==> src/rtl/four_requester_round_robin_mux_arbiter.sv <==
// Round-robin arbiter for four packet requesters sharing one datapath, with a
// single-entry registered output stage. States: IDLE (re-arbitrate) | BUSY (grant held to LAST).
module four_requester_round_robin_mux_arbiter #(
    parameter int BITS = 32
) (
    input  logic                 CLK,
    input  logic                 RESET,
    input  logic [3:0]           REQ,
    input  logic [3:0]           LAST,
    input  logic [3:0][BITS-1:0] DATA,
    output logic [3:0]           READY,
    output logic [3:0]           GRANT,
    output logic [1:0]           SELECT,
    output logic                 BUSY,
    output logic [BITS-1:0]      OUT_DATA,
    output logic                 OUT_VALID,
    output logic                 OUT_LAST,
    input  logic                 OUT_READY
);

    typedef enum logic {ST_IDLE, ST_BUSY} state_t;

    state_t          state_q, state_d;
    logic [3:0]      grant_q, grant_d;
    logic [1:0]      select_q, select_d;
    logic [1:0]      ptr_q, ptr_d;
    logic [BITS-1:0] out_data_q, out_data_d;
    logic            out_valid_q, out_valid_d;
    logic            out_last_q, out_last_d;

    logic [BITS-1:0] mux_data;
    logic            slot_free;
    logic            accept;
    logic            found;
    logic [1:0]      cand;
    logic [1:0]      pick;

    always_comb begin
        case (select_q)
            2'd0:    mux_data = DATA[0];
            2'd1:    mux_data = DATA[1];
            2'd2:    mux_data = DATA[2];
            default: mux_data = DATA[3];
        endcase
    end

    // The output slot can take a beat when empty or when it is being popped.
    assign slot_free = ~out_valid_q | OUT_READY;
    assign accept    = (state_q == ST_BUSY) & REQ[select_q] & slot_free;

    always_comb begin
        READY = '0;
        if (state_q == ST_BUSY) READY[select_q] = slot_free;
    end

    always_comb begin
        found = 1'b0;
        pick  = ptr_q;
        cand  = '0;
        for (int k = 1; k <= 4; k++) begin
            cand = ptr_q + 2'(k);
            if (!found && REQ[cand]) begin
                found = 1'b1;
                pick  = cand;
            end
        end
    end

    always_comb begin
        state_d     = state_q;
        grant_d     = grant_q;
        select_d    = select_q;
        ptr_d       = ptr_q;
        out_data_d  = out_data_q;
        out_last_d  = out_last_q;
        out_valid_d = out_valid_q & ~OUT_READY;

        case (state_q)
            ST_IDLE: begin
                if (found) begin
                    state_d  = ST_BUSY;
                    grant_d  = 4'b0001 << pick;
                    select_d = pick;
                end
            end
            default: begin
                if (accept && LAST[select_q]) begin
                    state_d = ST_IDLE;
                    grant_d = '0;
                    ptr_d   = select_q;
                end
            end
        endcase

        if (accept) begin
            out_data_d  = mux_data;
            out_last_d  = LAST[select_q];
            out_valid_d = 1'b1;
        end
    end

    always_ff @(posedge CLK or posedge RESET) begin
        if (RESET) begin
            state_q     <= ST_IDLE;
            grant_q     <= '0;
            select_q    <= '0;
            ptr_q       <= 2'd3;
            out_data_q  <= '0;
            out_valid_q <= 1'b0;
            out_last_q  <= 1'b0;
        end else begin
            state_q     <= state_d;
            grant_q     <= grant_d;
            select_q    <= select_d;
            ptr_q       <= ptr_d;
            out_data_q  <= out_data_d;
            out_valid_q <= out_valid_d;
            out_last_q  <= out_last_d;
        end
    end

    assign GRANT     = grant_q;
    assign SELECT    = select_q;
    assign BUSY      = (state_q == ST_BUSY);
    assign OUT_DATA  = out_data_q;
    assign OUT_VALID = out_valid_q;
    assign OUT_LAST  = out_last_q;

endmodule

==> config.mk <==
export PLATFORM = ihp-sg13g2
export DESIGN_NAME = four_requester_round_robin_mux_arbiter
export DESIGN_NICKNAME = d
export VERILOG_FILES = /design/src/rtl/four_requester_round_robin_mux_arbiter.sv
export SDC_FILE = /design/constraint.sdc
export NUM_CORES = 1
export LEC_CHECK = 0
export BUFFER_PORTS_ARGS = -buffer_cell sg13g2_buf_2
export CAP_MARGIN = 0
export CORE_MARGIN = 20
export CORE_UTILIZATION = 48
export CTS_CLUSTER_DIAMETER = 200
export DETAILED_ROUTE_END_ITERATION = 12
export MAX_ROUTING_LAYER = Metal4
export PLACE_DENSITY_LB_ADDON = 0.12
export SETUP_SLACK_MARGIN = 0.02
export SYNTH_ARGS = -nofsm -noshare
export SYNTH_HDL_FRONTEND = slang
export SYNTH_SLANG_ARGS = --single-unit
==> constraint.sdc <==
create_clock -name CLK -period 2.8 [get_ports CLK]
set_input_delay 0.14 -clock CLK [delete_from_list [all_inputs] [get_ports CLK]]
set_output_delay 0.14 -clock CLK [all_outputs]
set_load 0.02 [all_outputs]
==> implementation parameters, run 1 <==
Parameter                              Value

Worst hold path
  Hold wc startpoint    OUT_READY
  Capture endpoint of the worst hold path    OUT_VALID$_DFF_PP0_
  Hold path depth    3
  Hold Path Class    in -> reg

Cells and area
  Commonest non-fill, non-tap cells in the layout    183 x sg13g2_buf_2, 43 x sg13g2_dfrbpq_1, 37 x sg13g2_mux2_1, 34 x sg13g2_mux4_1, 23 x sg13g2_buf_1
  Layout-stage area growth over the synthesis result    40.5%
  Design area    0.00643 mm2
  Antenna diode instance count    0
  Count of placed standard cells in the final layout, fillers left out    approximately 380
  Most common cell after layout, fill and taps aside    sg13g2_buf_2
  Post-layout nets    slightly above 500
  Proportion of layout cells with a drive suffix above 1    51.6%

Routing
  Number of nets still failing antenna checks after routing    0
  Detailed-route DRC error count    0
  Detailed-router iteration count before antenna repair    4
  Routed len/inst    32.4 um
  DR vias/cell    about 5.5
  Via count    between 2000 and 2500
  Iter 0 DRT Violations    between 80 and 90
  DRT Wirelength    between 10000 and 15000 um

Timing
  Crit path time final    approximately 1.5 ns
  Worst slew margin    86.7%
  Final-report max-slew violation count    0
  Setup slack of the critical path after layout    1.31 ns
  Final clock skew    ~0.0073 ns
  Unrepaired setup endpoints after global routing    no
  Number of failing setup endpoints in the final timing report    0
  Post-route fraction of the period consumed by the critical path    53.3%
  Max-fanout violation count    0
  Worst hold margin    around 0.16 ns
  Total Neg Setup Slack    0 ns
  Number of hold violations in the final report    0
  Highest clock rate    about 670 MHz
  Actual slew at the worst max-slew pin    between 0.3 and 0.4 ns

Floorplan
  Overall die height    138 um
  Horizontal extent of the die    between 100 and 150 um
  Tapcells    0
  Initial core utilization    approximately half
  Die ar.    approximately 0.019 mm2
  I/O Pins    184
  Placeable core region    0.00921 mm2
  Standard-cell rows    25

Place
  Buffers on Ports    between 150 and 200
  Worst setup timing slack at the placement stage    ~1.3 ns
  Final Wtd Congestion    a little under 0.8
  Cell total after placement    362
  HPWL after detailed placement    about 11000 um
  Area post-placement    between 0.006 and 0.007 mm2

Critical path
  Register-to-register path setup slack    roughly 1.3 ns
  Critical R2R Launch    SELECT[0]$_DFFE_PP0P_
  Type of element capturing the critical path    register
  Number of cell instances on the worst register-to-register path    5
  Maximum fanout encountered on the critical timing path    8
  Arrival time at the worst endpoint    around 1.6 ns
  R2r endpoint    OUT_DATA[4]$_DFFE_PP0P_
  Startpoint Class    register
  Data required time at the worst endpoint    2.91 ns
  Crit path kind    reg -> reg

Clock network
  Hold buffers post-CTS    0
  Library cell used as clock root buffer    sg13g2_buf_4
  Worst-path clk slew    about 0.050 ns
  Number of buffers created by CTS    9
  CTS Sinks    43
  Post CTS Setup Buffer Count    0
  Number of H-tree levels    3
  TritonCTS clock tree    built
  Number of gates resized after cts    0
  CTS max path bufs    2
  Clock latency reported for the late side of the worst-skew pair    0.23 ns

Logic synthesis
  Cell types with the largest area share after synthesis    sg13g2_dfrbpq_1 46%, sg13g2_mux4_1 28%, sg13g2_mux2_1 15%
  Share of synthesized area occupied by flip-flops and latches    between 40% and 50%
  Main flop type after synthesis    sg13g2_dfrbpq_1
  Library cell with the largest summed area after synthesis    sg13g2_dfrbpq_1
  Post-synthesis sequential element count    43
  Net Count, Synth    a little over 300
  Yosys warning total    1
  Post-synth design cell area    between 0.004 and 0.005 mm2
  Cell count after synthesis    169
  Number of library cell types mapped by synthesis    21
  Area share of the leading cell type in the synthesized netlist    about 46%
  Post-Syn Area per Cell    about 27 um2

Flow run
  Max-cap violation count    0

Power
  Share of total power in combinational logic    50.3%
  Static leakage    around 230 nW
  Share of power burned in registers    between 40% and 50%
  Power per standard cell area    around 510 mW/mm2
  Internal Power    roughly 2.4 mW
  Clk pwr share    7.7%
  Switching power share of the total    between 20 and 30%
  Power dissipated by switching net loads    about 930 uW
  Largest vdd supply drop    about 4900 uV

Status
  Run status    finished clean

Global route
  Global-route congestion overflow total    0
  Number of global-route vias before repair    2388
  Antenna violations before repair    0
  Pin count of the biggest net entering global routing    9
  Global-route wire length before repair    17900 um
  GRT Util Overall    12.3%
-- area by class of cell --
class                           instances  area, um2
Sequential cell                        43       2110
Fill cell                             405       2780
Multi-Input combinational cell        109       2320
Timing Repair Buffer                  206       1830
Clock buffer                            9        131
Inverter                                4       21.8
Clock inverter                          5       27.2
-- power by group through the flow --
stage               Sequential [mW]  Combinational (mW)  Clock (mW)
global placement               1.39                1.65           0
detailed placement             1.40                1.67           0
CTS                            1.39                1.67       0.262
global route                   1.41                1.76       0.285
finish                         1.38                1.66       0.255
floorplan                      1.52                1.09           0
-- per-stage QoR --
stage	util, %	power, mW
after global routing	69.8	3.46
after global placement	68.1	3.04
final	69.8	3.29
after detailed placement	68.1	3.07
after CTS	69.8	3.32
after floorplan	-	2.61
-- sequential cells by signal, indices dropped and copies added, names as in the netlist --
signal and count:
ptr_q 2, OUT_DATA 32, OUT_LAST 1, BUSY 1, SELECT 2, OUT_VALID 1, GRANT 4
-- critical path, stage by stage (launching register included) --
cell and delay [ns]:
sg13g2_dfrbpq_1 0.28, sg13g2_buf_1 0.29, sg13g2_buf_1 0.26, sg13g2_buf_1 0.24, sg13g2_mux4_1 0.19, sg13g2_mux2_1 0.11
-- how the worst max path moves through the flow --
stage                          start                  endpoint  slack, ns  depth (start not counted)
2_1_floorplan  SELECT[1]$_DFFE_PP0P_   OUT_DATA[0]$_DFFE_PP0P_       1.58                          4
3_3_place_gp   SELECT[0]$_DFFE_PP0P_   OUT_DATA[2]$_DFFE_PP0P_       1.35                          5
3_5_place_dp   SELECT[0]$_DFFE_PP0P_   OUT_DATA[0]$_DFFE_PP0P_       1.31                          5
4_1_cts        SELECT[0]$_DFFE_PP0P_   OUT_DATA[4]$_DFFE_PP0P_       1.29                          5
5_1_grt        SELECT[0]$_DFFE_PP0P_  OUT_DATA[29]$_DFFE_PP0P_       1.18                          5
6_report       SELECT[0]$_DFFE_PP0P_   OUT_DATA[4]$_DFFE_PP0P_       1.31                          5
-- metal layers --
metal	GRT usage, %	up-vias	wire, um
Metal2	22.0	911	6530
Metal4	0	0	118
Metal1	-	1141	-
Metal3	14.2	20	5540
Metal5	-	-	0
-- cell usage after synthesis, types with 2 or more instances --
| master | count |
|---|---|
| sg13g2_a21o_1 | 2 |
| sg13g2_a21oi_1 | 6 |
| sg13g2_and3_1 | 2 |
| sg13g2_buf_1 | 4 |
| sg13g2_buf_2 | 7 |
| sg13g2_dfrbpq_1 | 43 |
| sg13g2_inv_1 | 4 |
| sg13g2_mux2_1 | 37 |
| sg13g2_mux4_1 | 34 |
| sg13g2_nand2_1 | 4 |
| sg13g2_nand2b_1 | 3 |
| sg13g2_nand3_1 | 2 |
| sg13g2_nor2_1 | 6 |
| sg13g2_nor3_1 | 7 |
| sg13g2_o21ai_1 | 2 |
-- cell families (layout without fill, tap and decap cells) --
logic type	count (synthesis)	in the layout	share of synthesized area, %
AND/OR/NAND/NOR	28	28	5.51
multiplexers	71	71	43.0
flip-flops	43	43	46.0
AO/OA/AOI/OAI	10	10	2.14
buffers and inverters	17	224	3.33
Power figures use the tool's default switching activity.
==> run 2, diff against run 1 <==
Settings changed: CORE_UTILIZATION 48 to 45.
Clock period 2.8 ns to 1.45 ns, I/O delays scaled along.
==> run 2 against run 1 <==
Highest routed layer unchanged. Register-to-register slack lost 1.2 ns. Wire length grew 4.0%. Power grew 94%. Critical endpoint is now OUT_DATA[5]$_DFFE_PP0P_. Clock skew is 0.0045 ns lower. Global-route usage down 0.47 points.
==> implementation parameters, run 2 (same netlist as run 1, synthesis figures left out) <==
Parameter                              Value

Global route
  GRT Util Overall    11.8% (-0.47 points)
  Antenna violations before repair    0 (unchanged)
  Global-route wire length before repair    17700 um (-1.1%)
  Pin count of the biggest net entering global routing    9 (unchanged)
  Number of global-route vias before repair    2380 (-0.34%)
  Global-route congestion overflow total    0 (unchanged)

Clock network
  TritonCTS clock tree    built
  Number of H-tree levels    3 (unchanged)
  Hold buffers post-CTS    0 (unchanged)
  Number of buffers created by CTS    9 (unchanged)
  Library cell used as clock root buffer    sg13g2_buf_4
  Clock latency reported for the late side of the worst-skew pair    0.22 ns (about the same)
  Post CTS Setup Buffer Count    0 (unchanged)
  CTS max path bufs    2 (unchanged)
  Worst-path clk slew    0.04 ns (about the same)
  Number of gates resized after cts    0 (unchanged)
  CTS Sinks    43 (unchanged)

Power
  Largest vdd supply drop    8030 uV (+65%)
  Tot Pwr    6.40 mW (+94%)
  Power per standard cell area    989 mW/mm2 (+93%)
  Static leakage    237 nW (+4.3%)

Floorplan
  Horizontal extent of the die    141 um (+2.3%)
  I/O Pins    184 (unchanged)
  Overall die height    141 um (+2.3%)
  Standard-cell rows    25 (unchanged)
  Die ar.    0.0198 mm2 (+4.7%)
  Initial core utilization    48.3% (-1.4 points)
  Tapcells    0 (unchanged)
  Placeable core region    0.00948 mm2 (+3.0%)

Timing
  Final clock skew    0.00287 ns (-0.00447 ns)
  Actual slew at the worst max-slew pin    0.337 ns (+0.00478 ns)
  Highest clock rate    766 MHz (+14%)
  Worst slew margin    86.6% (-0.19 points)
  Number of hold violations in the final report    0 (unchanged)
  Number of failing setup endpoints in the final timing report    0 (unchanged)
  Total Neg Setup Slack    0 ns (unchanged)
  Crit path time final    1.31 ns (-0.185 ns)
  Max-fanout violation count    0 (unchanged)
  Worst hold margin    0.105 ns (-0.0533 ns)
  Post-route fraction of the period consumed by the critical path    90.1% (+37 points)
  Unrepaired setup endpoints after global routing    no
  Final-report max-slew violation count    0 (unchanged)

Place
  Cell total after placement    366 (+1.1%)
  Final Wtd Congestion    0.779 (-2.0%)
  Area post-placement    0.00631 mm2 (+0.61%)
  Buffers on Ports    183 (unchanged)
  HPWL after detailed placement    11000 um (+3.0%)

Cells and area
  Proportion of layout cells with a drive suffix above 1    52.4% (+0.77 points)
  Count of placed standard cells in the final layout, fillers left out    380 (+1.1%)
  Post-layout nets    516 (+0.78%)
  Design area    0.00647 mm2 (+0.59%)
  Antenna diode instance count    0 (unchanged)
  Layout-stage area growth over the synthesis result    41.4%
  Most common cell after layout, fill and taps aside    sg13g2_buf_2
  Commonest non-fill, non-tap cells in the layout    188 x sg13g2_buf_2, 43 x sg13g2_dfrbpq_1, 37 x sg13g2_mux2_1, 34 x sg13g2_mux4_1, 22 x sg13g2_buf_1
  Number of flip-flops in the largest register    32 (unchanged)

Critical path
  Critical-path cell with the highest stage delay    sg13g2_dfrbpq_1
  Startpoint Class    register
  Worst stage delay on the critical path    0.25 ns (-0.04 ns)
  Data required time at the worst endpoint    1.56 ns (-1.35 ns)
  Maximum fanout encountered on the critical timing path    8 (unchanged)
  Most frequent cell on the critical path    sg13g2_buf_1
  Arrival time at the worst endpoint    1.42 ns (-0.18 ns)
  Cells along the critical path    mux4_1 > nand3_1 > buf_1 > buf_1 > mux2_1
  Buffers plus inverters on the worst setup path    2 (-1)
  Top Family by Delay on Critical Path    multiplexers
  Type of element capturing the critical path    register
  Crit path kind    reg -> reg

Routing
  Via count    2088 (+0.77%)
  DRT Wirelength    12700 um (+4.0%)
  Detailed-router iteration count before antenna repair    4 (unchanged)
  Detailed-route DRC error count    0 (unchanged)
  Routed len/inst    33.4 um (+2.9%)
  Iter 0 DRT Violations    95 (+10%)
  Number of nets still failing antenna checks after routing    0 (unchanged)
  DR vias/cell    5.49 (-0.29%)

Status
  Run status    finished clean

Flow run
  Max-cap violation count    0 (unchanged)

Worst hold path
  Hold Path Class    in -> reg
run 2: changes by cell type in the layout (fill, tap and decap cells not counted), sizes merged:
cell,before,now
buf,215,219
run 2: per-layer routing:
layer   GRT usage [%]  vias to the layer above  wire length (um)
Metal1              -                     1154                 -
Metal2           22.1                      905              7210
Metal3           12.9                       29              5320
Metal4              0                        0               153
Metal5              -                        -                 0
run 2: worst paths after layout:
check	startpoint	to	slack (ns)	cells after the start
max	SELECT[0]$_DFFE_PP0P_	OUT_DATA[5]$_DFFE_PP0P_	0.14	5
min	OUT_READY	OUT_VALID$_DFF_PP0_	0.11	3
max reg2reg	SELECT[0]$_DFFE_PP0P_	OUT_DATA[5]$_DFFE_PP0P_	0.14	5
min reg2reg	OUT_LAST$_DFFE_PP0P_	OUT_LAST$_DFFE_PP0P_	0.31	1
max in group asynchronous	RESET	GRANT[2]$_DFFE_PP0P_	0.89	4
min in group asynchronous	RESET	OUT_DATA[15]$_DFFE_PP0P_	0.18	2
run 2: tightest hold or removal path, stage by stage:
cell and delay [ns]:
sg13g2_buf_2 0.05, sg13g2_nand2b_1 0.11, sg13g2_nand2_1 0.06
run 2: power by group:
| group | switching [mW] | internal [mW] |
|---|---|---|
| clock | 0.260 | 0.238 |
| combinational | 1.35 | 1.91 |
| sequential | 0.200 | 2.44 |
| total | 1.81 | 4.59 |
run 2: stage by stage:
step                      util (%)  worst slack [ns]
after CTS                     68.2             0.131
after global routing          68.2            0.0591
after floorplan                  -             0.227
final                         68.2             0.144
after global placement        66.6             0.183
after detailed placement      66.6             0.140
run 2: final cells by class:
class / instances / area [um2]
Fill cell: 453 / 3010
Inverter: 4 / 21.8
Clock buffer: 9 / 131
Sequential cell: 43 / 2110
Multi-Input combinational cell: 109 / 2320
Timing Repair Buffer: 210 / 1870
Clock inverter: 5 / 27.2
==> run 3, diff against run 2 <==
Settings changed: CORE_UTILIZATION 45 to 40.
Clock period 1.45 ns to 1.1 ns, I/O delays scaled along.
==> run 3 against run 2 <==
Fmax rose by 25%. Worst setup slack got worse by 0.092 ns. Power rose by 36%. Largest cell class unchanged. Critical path type unchanged. Via count rose by 1.1%.
==> implementation parameters, run 3 (same netlist as run 1, synthesis figures left out) <==
Parameter                              Value

Clock network
  Library cell used as clock root buffer    sg13g2_buf_4
  Clock latency reported for the late side of the worst-skew pair    0.23 ns (about the same)
  Worst-path clk slew    0.04 ns (about the same)
  CTS max path bufs    2 (unchanged)
  Hold buffers post-CTS    0 (unchanged)
  Number of buffers created by CTS    9 (unchanged)
  TritonCTS clock tree    built
  CTS Sinks    43 (unchanged)
  Number of H-tree levels    3 (unchanged)

Timing
  Unrepaired setup endpoints after global routing    yes
  Total Neg Setup Slack    0 ns (unchanged)
  Actual slew at the worst max-slew pin    0.237 ns (-0.0997 ns)
  Crit path time final    1.05 ns (-0.258 ns)
  Final-report max-slew violation count    0 (unchanged)
  Number of failing setup endpoints in the final timing report    0 (unchanged)
  Final clock skew    0.00383 ns (+0.000963 ns)
  Setup slack of the critical path after layout    0.0521 ns (-0.0917 ns)
  Max-fanout violation count    0 (unchanged)
  Worst hold margin    0.0947 ns (-0.0104 ns)
  Post-route fraction of the period consumed by the critical path    95.3% (+5.2 points)
  Number of hold violations in the final report    0 (unchanged)
  Worst slew margin    90.5% (+4.0 points)
  Highest clock rate    954 MHz (+25%)

Cells and area
  Number of flip-flops in the largest register    32 (unchanged)
  Sequential cell area in the final layout    0.00211 mm2 (+0.17%)
  Layout-stage area growth over the synthesis result    45.7%
  Number of fill cells in the layout    570 (+26%)
  Commonest non-fill, non-tap cells in the layout    194 x sg13g2_buf_2, 41 x sg13g2_dfrbpq_1, 37 x sg13g2_mux2_1, 34 x sg13g2_mux4_1, 14 x sg13g2_buf_1
  Antenna diode instance count    0 (unchanged)
  Proportion of layout cells with a drive suffix above 1    55.9% (+3.6 points)
  Post-layout nets    524 (+1.6%)
  Design area    0.00667 mm2 (+3.1%)
  Final Core Density    61.3% (-6.9 points)
  Count of placed standard cells in the final layout, fillers left out    388 (+2.1%)
  Most common cell after layout, fill and taps aside    sg13g2_buf_2
  Total area of multi-input combinational cells    0.00232 mm2 (unchanged)

Place
  Worst setup timing slack at the placement stage    -0.0230 ns (-0.163 ns)
  Area post-placement    0.00646 mm2 (+2.4%)
  Final Wtd Congestion    0.779 (about the same)
  Cell total after placement    374 (+2.2%)
  HPWL after detailed placement    11100 um (+0.37%)
  Buffers on Ports    183 (unchanged)

Routing
  Iter 0 DRT Violations    73 (-23%)
  DR vias/cell    5.44 (-0.98%)
  Via count    2111 (+1.1%)
  Detailed-route DRC error count    0 (unchanged)
  Number of nets still failing antenna checks after routing    0 (unchanged)
  Routed len/inst    32.6 um (-2.4%)
  Detailed-router iteration count before antenna repair    4 (unchanged)
  DRT Wirelength    12600 um (-0.33%)

Global route
  Antenna violations before repair    0 (unchanged)
  Global-route congestion overflow total    0 (unchanged)
  Number of global-route vias before repair    2406 (+1.1%)
  GRT Util Overall    11.0% (-0.79 points)
  Global-route wire length before repair    18200 um (+2.8%)
  Pin count of the biggest net entering global routing    9 (unchanged)

Power
  Static leakage    313 nW (+32%)
  Switching power share of the total    28.1% (-0.26 points)
  Share of power burned in registers    40.1% (-1.1 points)
  Power per standard cell area    1300 mW/mm2 (+32%)
  Clk pwr share    7.6% (-0.2 points)
  Tot Pwr    8.69 mW (+36%)
  Power dissipated by switching net loads    2.44 mW (+34%)
  Largest vdd supply drop    17400 uV (+120%)
  Share of total power in combinational logic    52.4% (+1.4 points)
  Internal Power    6.25 mW (+36%)

Worst hold path
  Hold Path Class    in -> reg

Floorplan
  Placeable core region    0.0109 mm2 (+15%)
  I/O Pins    184 (unchanged)
  Standard-cell rows    27 (+8.0%)
  Initial core utilization    42.1% (-6.2 points)
  Horizontal extent of the die    147 um (+4.3%)
  Overall die height    147 um (+4.3%)
  Die ar.    0.0216 mm2 (+8.9%)
  Tapcells    0 (unchanged)

Critical path
  Top Family by Delay on Critical Path    multiplexers
  Maximum fanout encountered on the critical timing path    8 (unchanged)
  Data required time at the worst endpoint    1.21 ns (-0.35 ns)
  Arrival time at the worst endpoint    1.16 ns (-0.26 ns)
  Cells along the critical path    mux4_1 > nand3_1 > buf_4 > nor2b_2 > nor2_2 > mux2_1
  Type of element capturing the critical path    register
  Worst stage delay on the critical path    0.22 ns (-0.03 ns)
  Crit path kind    reg -> reg
  Critical-path cell with the highest stage delay    sg13g2_mux4_1
  Buffers plus inverters on the worst setup path    1 (-1)
  Startpoint Class    register

Status
  Run status    finished clean

Flow run
  Max-cap violation count    0 (unchanged)
[run 3: power by group through the flow]
stage	clock network [mW]	logic, mW	registers, mW
6_report	0.659	4.55	3.48
5_1_grt	0.735	4.83	3.55
4_1_cts	0.678	4.58	3.50
3_5_place_dp	0	4.55	3.51
3_3_place_gp	0	4.50	3.50
2_1_floorplan	0	2.80	3.88
[run 3: layout make-up]
class / count / area share [%]
flip-flops and latches: 43 / 31.6
clock buffers: 9 / 1.96
inverters: 4 / 0.327
clock inverters: 5 / 0.408
repair buffers: 218 / 30.9
multi-input cells: 109 / 34.7
[run 3: worst min-delay path, delay by kind of cell]
kind | cells | cell delay [ns]
simple gates | 2 | 0.17
buf+inv | 1 | 0.05
[run 3: final timing paths]
check                                      startpoint                       end  slack [ns]  cells past startpoint
worst max register to register  SELECT[0]$_DFFE_PP0P_      GRANT[2]$_DFFE_PP0P_        0.05                      6
worst min-delay path                        OUT_READY       OUT_VALID$_DFF_PP0_        0.09                      3
max in group asynchronous                       RESET  OUT_DATA[26]$_DFFE_PP0P_        0.62                      4
worst max-delay path            SELECT[0]$_DFFE_PP0P_      GRANT[2]$_DFFE_PP0P_        0.05                      6
worst min register to register   OUT_LAST$_DFFE_PP0P_      OUT_LAST$_DFFE_PP0P_        0.31                      1
min in group asynchronous                       RESET  OUT_DATA[22]$_DFFE_PP0P_        0.17                      2
[run 3: layer usage]
metal	GRT usage [%]	routed length [um]
Metal3	11.9	5330
Metal2	20.8	7170
Metal4	0	136
Metal5	-	0
[run 3: repair_timing]
item                       CTS  global route
resized for setup            8             2
setup endpoints to repair   22            17
pin swaps                    0             0
setup buffers                0             1
